<file path="src/rtl/prbs_transmitter.sv">
// PRBS7 (XNOR form, x^7+x^6+1) serial bit source for the optical link TX path.
// Produces a checker sync pulse per enable, a programmable bit rate and controlled error injection.
module prbs_transmitter #(
  parameter int         CLK_DIV = 100,
  parameter logic [6:0] SEED    = 7'h00,
  parameter int         PER_W   = 24
) (
  input  logic             clk,
  input  logic             rst,
  input  logic             enable,
  input  logic             err_inject_en,
  input  logic [PER_W-1:0] err_period,
  input  logic             inject_single,
  output logic             bit_out,
  output logic             bit_strobe,
  output logic             sync_out,
  output logic [31:0]      bits_sent,
  output logic [31:0]      errors_injected
);

  // All-ones is the XNOR lock-up state, so it is never accepted as a seed.
  localparam logic [6:0]  SEED_OK  = (SEED == 7'h7F) ? 7'h00 : SEED;
  localparam logic [15:0] DIV_LAST = 16'(CLK_DIV - 1);

  logic [6:0]       lfsr;
  logic [15:0]      div_cnt;
  logic [PER_W-1:0] err_cnt;
  logic [2:0]       supp_cnt;
  logic             pending;
  logic             enable_q;

  logic rise;
  logic tick;
  logic suppressed;
  logic live_tick;
  logic per_active;
  logic per_hit;
  logic sgl_hit;
  logic flip;
  logic nb;

  assign rise       = enable & ~enable_q;
  assign tick       = enable & enable_q & (div_cnt == DIV_LAST);
  assign suppressed = (supp_cnt != 3'd0);
  assign live_tick  = tick & ~suppressed;
  assign per_active = err_inject_en & (err_period != '0);
  // >= rather than == so a shortened period takes effect on the very next bit.
  assign per_hit    = live_tick & per_active & (err_cnt >= (err_period - PER_W'(1)));
  assign sgl_hit    = live_tick & (pending | inject_single);
  assign flip       = per_hit | sgl_hit;
  assign nb         = ~(lfsr[6] ^ lfsr[5]);

  always_ff @(posedge clk or negedge rst) begin
    if (!rst) begin
      lfsr            <= SEED_OK;
      div_cnt         <= '0;
      err_cnt         <= '0;
      supp_cnt        <= '0;
      pending         <= 1'b0;
      enable_q        <= 1'b0;
      bit_out         <= 1'b0;
      bit_strobe      <= 1'b0;
      sync_out        <= 1'b0;
      bits_sent       <= '0;
      errors_injected <= '0;
    end else begin
      enable_q   <= enable;
      sync_out   <= rise;
      bit_strobe <= tick;

      // Holding the divider at 0 on the enable edge puts the first bit CLK_DIV cycles after sync.
      if (!enable || rise || tick) begin
        div_cnt <= '0;
      end else begin
        div_cnt <= div_cnt + 16'd1;
      end

      if (rise) begin
        supp_cnt <= 3'd7;
      end else if (tick && suppressed) begin
        supp_cnt <= supp_cnt - 3'd1;
      end

      if (!per_active) begin
        err_cnt <= '0;
      end else if (live_tick) begin
        err_cnt <= per_hit ? '0 : err_cnt + PER_W'(1);
      end

      if (live_tick) begin
        pending <= 1'b0;
      end else if (inject_single) begin
        pending <= 1'b1;
      end

      // The register always advances with the clean bit; only the serial output is corrupted.
      if (tick) begin
        lfsr      <= {lfsr[5:0], nb};
        bit_out   <= nb ^ flip;
        bits_sent <= bits_sent + 32'd1;
        if (flip) begin
          errors_injected <= errors_injected + 32'd1;
        end
      end
    end
  end

endmodule

</file>
<file path="config.mk">
export PLATFORM = asap7
export DESIGN_NAME = prbs_transmitter
export DESIGN_NICKNAME = d
export VERILOG_FILES = /design/src/rtl/prbs_transmitter.sv
export SDC_FILE = /design/constraint.sdc
export NUM_CORES = 1
export LEC_CHECK = 0
export ABC_AREA = 1
export BUFFER_PORTS_ARGS = -buffer_cell BUFx3_ASAP7_75t_R
export CAP_MARGIN = 0
export CORE_ASPECT_RATIO = 1.75
export CORE_MARGIN = 1.2
export CORE_UTILIZATION = 35
export CORNER = TC
export DETAILED_ROUTE_END_ITERATION = 10
export PLACE_DENSITY_LB_ADDON = 0.08
export SLEW_MARGIN = 20
export SYNTH_ARGS = -nofsm -noshare
export SYNTH_HDL_FRONTEND = slang
export SYNTH_SLANG_ARGS = --single-unit
</file>
<file path="constraint.sdc">
# times in ps, capacitances in fF
create_clock -name clk -period 530 [get_ports clk]
set_clock_uncertainty 20 [all_clocks]
set_input_delay 0 -clock clk [delete_from_list [all_inputs] [get_ports clk]]
set_output_delay 0 -clock clk [all_outputs]
set_load 1 [all_outputs]
</file>
==> impl_metrics.yaml, run 1 <==
job:
  max-cap-violations: 0
yosys:
  synth_top_cell_by_area: "DFFASRHQNx1"
  synthDistinctLibCells: 34
  synth_ff_type: "DFFASRHQNx1"
  ys.warnings.count: 1
  yosysSeqAreaShare_pct: 34.1
  yosysMostFrequentCell: "INVx1"
  yosys-top-cells-count: "INVx1, NOR2x1, DFFASRHQNx1, OAI21x1, NAND2x1"
  ys_top_cells_by_area: "DFFASRHQNx1, XOR2x2, OAI21x1"
  ys_ff_latch: 119
  synth_area_um2: 132
  syn_area_per_cell_um2: 0.130
  synthCells: 1018
  synth.top_cell.area_share_pct: 34.1
  async_reset_ff_share_pct: 100
timing:
  fmax_ghz: 2.12
  finalCriticalPeriod_ps: 471
  slew_headroom_pct: 49.3
  hold_ws_ps: 0.827
  rsz0062_at_grt: "no"
  period_share_pct: 89.0
  setup_viol: 0
  hold_viol: 0
  slew_violations: 0
  setup_tns_ps: 0
  worst_pin_slew_ps: 162
detailed_routing:
  vias: 8972
  drcViolationCount: 0
  postRouteAntennaNets: 0
  route.m4.wl_um: 146
  via_per_inst: 6.15
  wl_um: 2730
  wl_m3_um: 1500
  routedWlPerCell_um: 1.87
  dr.pass1.iters: 2
  drt-m2-wl_um: 1030
  drtIter0Drc: 125
critical_path:
  path_depth: 14
  crit_chain: "NOR2x1, AND2x2, NAND2x1, NOR2x1, NAND2x1, NOR2x1, NAND2x1, NOR2x1, NAND3x1, NOR2x1, AND3x1, XOR2x2, OAI21x1, OAI21x1"
  worst_r2r_path_depth: 14
  cpMostUsedCell: "NOR2x1"
  crit_fanout: 7
  r2r-end: "errors_injected[31]"
  rr_startpoint: "errors_injected[0]"
  path_buf_inv: 0
  reg2reg_setup_slack_ps: 59
  crit_path_top_delay_cell: "DFFASRHQNx1"
  path_delay_family: "simple AND/OR/NAND/NOR gates"
  critical_path_required_ps: 564
  crit_path_start_kind: "flip-flop"
  path_class: "flip-flop to flip-flop"
  worst_ep_arrival_time_ps: 506
  end_kind: "flip-flop"
  max_stage_delay_ps: 74
placement:
  gp_congestion: 0.525
  place_area_um2: 150
  dp_hpwl_um: 2090
  port_buffers: 95
clock_tree:
  cts_made_buffers: 17
  h-tree-depth: 4
  cts_tree: "built"
  clockBufferDepth: 2
  insertion_delay_ps: 79
  cts_root_buffer: "BUFx8"
  cts.clk_slew.worst_paths_ps: 12
  postCtsSetupBuffers: 0
  clock-sinks: 119
  holdBufCountCts: 20
power:
  ir_worst_vdd_mv: 2.29
  p_per_area_nw_per_um2: 4460
  p_int_mw: 0.510
  p_total_mw: 0.710
  p_switching_mw: 0.200
  p_seq_share_pct: 29.3
  swShare_pct: 28.2
  p_leak_nw: 127
  clockPowerShare_pct: 57.3
  combPwrFrac_pct: 13.4
floorplan:
  coreArea_um2: 371
  die_w_um: 17.1
  io_pins: 96
  die_h_um: 28.1
  design.die.area_um2: 481
  start_util_pct: 35.7
  core.rowCount: 94
global_route:
  first_global_vias: 8776
  grt_use_total_pct: 7.06
  grt_max_degree: 57
  grt-ovfl-total: 0
  grt_pass1_wl_um: 4430
final_layout:
  fin_nets: 1286
  layout-drive-gt1-share_pct: 25.3
  stdcell_area_um2: 159
  multi_input_area_um2: 76.9
  syn_to_final_growth_pct: 20.1
  diodes: 0
  fillers: 2045
  final-seq-area_um2: 45.1
hold_path:
  hold_class: "input port to async pin"
status:
  outcome: "completed"
-- logic make-up after synthesis --
logic type | after synthesis | share of synthesized area, %
AO/OA/AOI/OAI | 199 | 16.7
XOR/XNOR | 85 | 10.3
other | 1 | 0.0330
buffers and inverters | 203 | 7.84
flip-flops | 119 | 34.1
adder cells (fa/ha/maj) | 2 | 0.198
AND/OR/NAND/NOR | 409 | 30.9
-- flip-flops by register name (all words and copies together), names as in the netlist --
| signal | cells |
|---|---|
| lfsr | 7 |
| enable_q | 1 |
| bit_strobe | 1 |
| bits_sent | 32 |
| pending | 1 |
| sync_out | 1 |
| bit_out | 1 |
| div_cnt | 16 |
| errors_injected | 32 |
| supp_cnt | 3 |
| err_cnt | 24 |
-- per-layer routing --
layer	GRT usage [%]	share of wire [%]
M4	1.86	5.4
M3	15.9	55
M7	0	0
M6	0	0
M5	1.89	2.0
M2	14.4	38
-- layout make-up --
cell class | instances | share of cell area [%]
Tap cell | 188 | 3.45
Multi-Input combinational cell | 695 | 48.4
Timing Repair Buffer | 125 | 6.90
Inverter | 180 | 5.05
Clock inverter | 8 | 0.422
Tie cell | 119 | 3.27
Sequential cell | 119 | 28.4
Clock buffer | 24 | 4.20
-- through the flow --
step | utilization, % | cells | worst slack (ps)
2_1_floorplan | - | 1136 | 88.9
5_1_grt | 42.8 | 1458 | 33.7
3_3_place_gp | 40.4 | 1406 | 53.1
6_report | 42.8 | 1458 | 58.6
4_1_cts | 42.8 | 1458 | 55.8
3_5_place_dp | 40.4 | 1406 | 48.7
-- worst max path at each step --
stage / end / start
2_1_floorplan: errors_injected[29] / errors_injected[0]
3_3_place_gp: err_cnt[11] / err_period[1]
3_5_place_dp: err_cnt[11] / err_period[1]
4_1_cts: errors_injected[31] / errors_injected[0]
5_1_grt: errors_injected[31] / errors_injected[0]
6_report: errors_injected[31] / errors_injected[0]
-- worst reg2reg max path: cells and delay by family (launching register included) --
kind            cells  stage delay, ps
simple gates       11             297
flops               1              74
xor+xnor            1              34
compound gates      2              24
-- power groups by stage --
stage	registers, mW	clock network [mW]	logic, mW
2_1_floorplan	0.210	0	0.0661
3_3_place_gp	0.212	0	0.0928
3_5_place_dp	0.212	0	0.0928
4_1_cts	0.208	0.413	0.0959
5_1_grt	0.209	0.423	0.101
6_report	0.208	0.407	0.0949
-- cell usage in the layout, fill, tap and decap left out, drive strengths merged --
| cell | count |
|---|---|
| AOI21 | 43 |
| AOI211 | 2 |
| AOI22 | 1 |
| AND3 | 51 |
| OR2 | 4 |
| TIEHI | 119 |
| OAI21 | 106 |
| NAND2 | 97 |
| AND4 | 11 |
| INV | 188 |
| AND5 | 9 |
| BUF | 149 |
| NAND3 | 25 |
| OR5 | 6 |
| AO21 | 41 |
| NOR2 | 148 |
| OR4 | 11 |
| DFFASRHQN | 119 |
| OA21 | 6 |
| OR3 | 15 |
| NOR3 | 5 |
| AND2 | 27 |
| MAJ | 2 |
| XOR2 | 85 |
No activity file was read; power rests on OpenSTA's default activity.
==> run 2, diff against run 1 <==
- BUFFER_PORTS_ARGS: -buffer_cell BUFx3_ASAP7_75t_R -> -buffer_cell BUFx4_ASAP7_75t_R
==> run 2 against run 1 <==
  * First-iteration DRC count is 6.4% higher
  * Wire length is 0.44% higher
  * Count of clock-buffer cells in the layout is 4 higher
  * Global-route usage hardly changed
  * Die area stayed put
  * Register-to-register slack worse by 2 ps
  * Clock power hardly changed
  * Fmax is 0.38% lower
  * Sequential power hardly changed
  * Combinational power is 2% higher
  * Largest cell class unchanged
==> impl_metrics.yaml, run 2 (same netlist as run 1, synthesis figures left out) <==
timing:
  worst_pin_slew_ps: 159
  slew_headroom_pct: 50.2
  setup_ws_ps: 56.7
  setup_tns_ps: 0
  finalCriticalPeriod_ps: 473
  slew_violations: 0
  setup_viol: 0
  fmax_ghz: 2.11
  hold_ws_ps: 7.53
  hold_viol: 0
  period_share_pct: 89.3
  rsz0062_at_grt: "no"
critical_path:
  end_kind: "flip-flop"
  cpMostUsedCell: "NOR2x1"
  reg2reg_setup_slack_ps: 57
  crit_path_top_delay_cell: "DFFASRHQNx1"
  path_class: "flip-flop to flip-flop"
  crit_chain: "NOR2x1, AND2x2, NAND2x1, NOR2x1, NAND2x1, NOR2x1, NAND2x1, NOR2x1, NAND3x1, NOR2x1, AND3x1, XOR2x2, OAI21x1, OAI21x1"
  critical_path_required_ps: 564
  crit_path_start_kind: "flip-flop"
  max_stage_delay_ps: 73
  worst_ep_arrival_time_ps: 508
  crit_fanout: 7
floorplan:
  io_pins: 96
  coreArea_um2: 371
  design.die.area_um2: 481
  die_h_um: 28.1
  start_util_pct: 35.7
  die_w_um: 17.1
  core.rowCount: 94
clock_tree:
  h-tree-depth: 4
  holdBufCountCts: 18
  cts_made_buffers: 17
  insertion_delay_ps: 80
  clock-sinks: 119
  postCtsSetupBuffers: 0
  clockBufferDepth: 2
  cts.clk_slew.worst_paths_ps: 11
  cts_tree: "built"
  cts_root_buffer: "BUFx8"
global_route:
  grt_pass1_wl_um: 4430
  grt_use_total_pct: 7.06
  grt-ovfl-total: 0
  first_global_vias: 8915
  grt_max_degree: 76
detailed_routing:
  via_per_inst: 6.18
  wl_um: 2740
  drcViolationCount: 0
  routedWlPerCell_um: 1.88
  drtIter0Drc: 133
  dr.pass1.iters: 2
  vias: 8986
  postRouteAntennaNets: 0
placement:
  dp_slack_ps: 44.5
  port_buffers: 95
  dp_hpwl_um: 2110
  gp_congestion: 0.543
final_layout:
  layout_commonest_cell: "INVx1"
  largestRegisters: "bits_sent (32), errors_injected (32), err_cnt (24)"
  fillers: 2033
  fin_util_pct: 43.2
  multi_input_area_um2: 76.9
  layout_common_cells: "INVx1, NOR2x1, DFFASRHQNx1, TIEHIx1, OAI21x1"
  diodes: 0
  final-seq-area_um2: 45.1
  layout-drive-gt1-share_pct: 25.1
  fin_nets: 1283
  syn_to_final_growth_pct: 21.0
job:
  max-cap-violations: 0
power:
  p_per_area_nw_per_um2: 4440
  p_leak_nw: 129
  ir_worst_vdd_mv: 2.13
hold_path:
  hold_class: "input port to flip-flop"
status:
  outcome: "completed"
run 2: cell types whose count changed in the layout (fill, tap and decap cells not counted), moves of 2 or more:
cell	before	now
BUFx3	101	4
BUFx4	0	95
BUFx8	4	6
INVx3	4	2
INVx5	2	0
run 2: metrics by stage:
stage / instance area (µm²) / cells / power, mW
2_1_floorplan: 138 / 1136 / 0.276
3_3_place_gp: 152 / 1405 / 0.307
3_5_place_dp: 152 / 1405 / 0.307
4_1_cts: 160 / 1455 / 0.720
5_1_grt: 160 / 1455 / 0.735
6_report: 160 / 1455 / 0.712
run 2: critical path: cells and delay by family (launching register included):
kind	cells	cell delay [ps]
xor+xnor	1	34
simple gates	11	296
compound gates	2	23
flops	1	73
run 2: power breakdown:
part	total (mW)	internal [mW]	switching, mW	leakage [nW]
Combinational	0.0966	0.0428	0.0537	97.6
Sequential	0.208	0.198	0.00955	20.5
Clock	0.408	0.277	0.131	11.2
run 2: routing by layer:
metal	vias up	track usage [%]	routed length, µm	part of all wire, %
M7	-	0	0	0
M6	0	0	0	0
M5	0	2.09	65	2.4
M4	50	1.85	137	5.0
M3	260	15.7	1490	54
M2	5075	14.4	1050	38
M1	3601	-	-	-
run 2: final timing paths:
path	start	end	cells past startpoint
max reg2reg	errors_injected[0]	errors_injected[31]	14
min	inject_single	pending	7
max	errors_injected[0]	errors_injected[31]	14
min in group asynchronous	rst	sync_out	7
min reg2reg	errors_injected[5]	errors_injected[5]	1
max in group asynchronous	rst	errors_injected[7]	7
run 2: area by class of cell:
cell class | count | area share (%)
Timing Repair Buffer | 122 | 7.60
Clock inverter | 4 | 0.200
Tie cell | 119 | 3.25
Multi-Input combinational cell | 695 | 48.0
Inverter | 180 | 5.01
Sequential cell | 119 | 28.1
Clock buffer | 28 | 4.39
Tap cell | 188 | 3.42
==> run 3, diff against run 2 <==
--- a/config.mk
+++ b/config.mk
@@ -7,5 +7,4 @@
 export LEC_CHECK = 0
 export ABC_AREA = 1
-export BUFFER_PORTS_ARGS = -buffer_cell BUFx4_ASAP7_75t_R
 export CAP_MARGIN = 0
 export CORE_ASPECT_RATIO = 1.75
@@ -14,4 +13,5 @@
 export CORNER = TC
 export DETAILED_ROUTE_END_ITERATION = 10
+export DONT_BUFFER_PORTS = 1
 export PLACE_DENSITY_LB_ADDON = 0.08
 export SLEW_MARGIN = 20
--- a/constraint.sdc
+++ b/constraint.sdc
@@ -4,3 +4,3 @@
 set_input_delay 0 -clock clk [delete_from_list [all_inputs] [get_ports clk]]
 set_output_delay 0 -clock clk [all_outputs]
-set_load 1 [all_outputs]
+set_load 2 [all_outputs]
==> run 3 against run 2 <==
  * The flow now finishes with violations (negative hold slack)
  * Die area is the same
  * Count of clock-buffer cells in the layout shrank 8
  * Register-to-register slack is essentially flat
  * Non-clock buffer count shrank 80
  * Worst hold slack lost 14 ps
  * Setup slack gained 0.89 ps
  * Combinational power shrank 16%
  * Critical path depth is the same
  * Sequential power is essentially flat
  * Cell count shrank 5.5%
  * Wire length shrank 0.11%
  * Utilization shrank 2.4 points
  * Largest cell class unchanged
==> impl_metrics.yaml, run 3 (same netlist as run 1, synthesis figures left out) <==
floorplan:
  die_w_um: 17.1
  core.rowCount: 94
  start_util_pct: 35.7
  die_h_um: 28.1
  io_pins: 96
  design.die.area_um2: 481
  coreArea_um2: 371
detailed_routing:
  wl_um: 2740
  via_per_inst: 6.35
  postRouteAntennaNets: 0
  vias: 8736
  drcViolationCount: 0
  routedWlPerCell_um: 1.99
  drtIter0Drc: 131
  dr.pass1.iters: 2
timing:
  fmax_ghz: 2.12
  setup_ws_ps: 57.6
  hold_viol: 11
  setup_tns_ps: 0
  hold_ws_ps: -6.24
  rsz0062_at_grt: "no"
  slew_violations: 0
  worst_pin_slew_ps: 229
  finalCriticalPeriod_ps: 472
  slew_headroom_pct: 28.3
  setup_viol: 0
  period_share_pct: 89.1
critical_path:
  critical_path_required_ps: 567
  crit_chain: "NOR2x1, AND2x2, NAND2x1, NOR2x1, NAND2x1, NOR2x1, NAND2x1, NOR2x1, NAND3x1, NOR2x1, AND3x1, XOR2x2, OAI21x1, OAI21x1"
  worst_r2r_path_depth: 14
  crit_path_start_kind: "flip-flop"
  worst_ep_arrival_time_ps: 509
  reg2reg_setup_slack_ps: 58
  r2r-end: "errors_injected[31]"
  crit_path_top_delay_cell: "DFFASRHQNx1"
  rr_startpoint: "errors_injected[0]"
  path_class: "flip-flop to flip-flop"
  crit_fanout: 7
  crit_path_start: "errors_injected[0]"
  cpMostUsedCell: "NOR2x1"
  path_delay_family: "simple AND/OR/NAND/NOR gates"
  max_stage_delay_ps: 73
  path_buf_inv: 0
  end_kind: "flip-flop"
final_layout:
  syn_to_final_growth_pct: 14.2
  layout_common_cells: "INVx1, NOR2x1, DFFASRHQNx1, TIEHIx1, OAI21x1"
  fillers: 2021
  largestRegisters: "bits_sent (32), errors_injected (32), err_cnt (24)"
  layout_commonest_cell: "INVx1"
  fin_nets: 1203
  fin_util_pct: 40.7
  diodes: 0
  layout-drive-gt1-share_pct: 20.1
clock_tree:
  cts_tree: "built"
  insertion_delay_ps: 79
  holdBufCountCts: 36
  cts.clk_slew.worst_paths_ps: 13
  cts_root_buffer: "BUFx8"
  clock-sinks: 119
  h-tree-depth: 4
  cts_made_buffers: 17
  postCtsSetupBuffers: 0
  clockBufferDepth: 2
hold_path:
  hold_class: "input port to async pin"
job:
  max-cap-violations: 0
placement:
  gp_congestion: 0.523
  port_buffers: 0
  dp_slack_ps: 53.1
  dp_hpwl_um: 2050
global_route:
  first_global_vias: 8649
  grt_pass1_wl_um: 4430
  grt-ovfl-total: 0
  grt_use_total_pct: 7.11
  grt_max_degree: 120
power:
  p_per_area_nw_per_um2: 4470
  p_leak_nw: 115
  p_total_mw: 0.676
  ir_worst_vdd_mv: 2.40
status:
  outcome: "complete, but fails checks"
  violations: "negative hold slack"
## run 3: cell types whose count changed in the layout (fill, tap and decap cells not counted), sizes merged
cell and change:
BUF -88, INV +8
## run 3: worst max-delay path by stage
stage,end,slack [ps],depth (start not counted)
2_1_floorplan,errors_injected[29],88,14
3_3_place_gp,errors_injected[31],57,14
3_5_place_dp,errors_injected[31],53,14
4_1_cts,errors_injected[31],53,14
5_1_grt,errors_injected[31],31,14
6_report,errors_injected[31],58,14
## run 3: layout make-up
type | instances | area (µm²) | share of cell area, %
Clock inverter | 12 | 1.14 | 0.752
Tap cell | 188 | 5.48 | 3.63
Sequential cell | 119 | 45.1 | 29.8
Clock buffer | 20 | 5.79 | 3.83
Inverter | 180 | 8.03 | 5.31
Tie cell | 119 | 5.21 | 3.44
Multi-Input combinational cell | 695 | 76.9 | 50.9
Timing Repair Buffer | 42 | 3.53 | 2.33
## run 3: metrics by stage
step	instances	cell area [µm²]
3_5_place_dp	1307	141
5_1_grt	1375	151
3_3_place_gp	1307	141
6_report	1375	151
2_1_floorplan	1136	138
4_1_cts	1375	151
## run 3: tightest hold or removal path: stages
cell   delay [ps]
BUFx2          13
BUFx2          15
BUFx2          16
BUFx8          20
BUFx2          17
BUFx8          50
## run 3: where the power goes
| group | internal [mW] | switching, mW |
|---|---|---|
| Clock | 0.242 | 0.145 |
| Combinational | 0.0298 | 0.0509 |
| Sequential | 0.198 | 0.00957 |
## run 3: layer usage
layer  routed length (µm)  up-vias  track usage (%)
M4                    202       48             2.82
M1                      -     3441                -
M7                      0        -                0
M5                     66        0             1.84
M3                   1500      277             16.1
M2                    969     4970             13.6
M6                      0        0                0
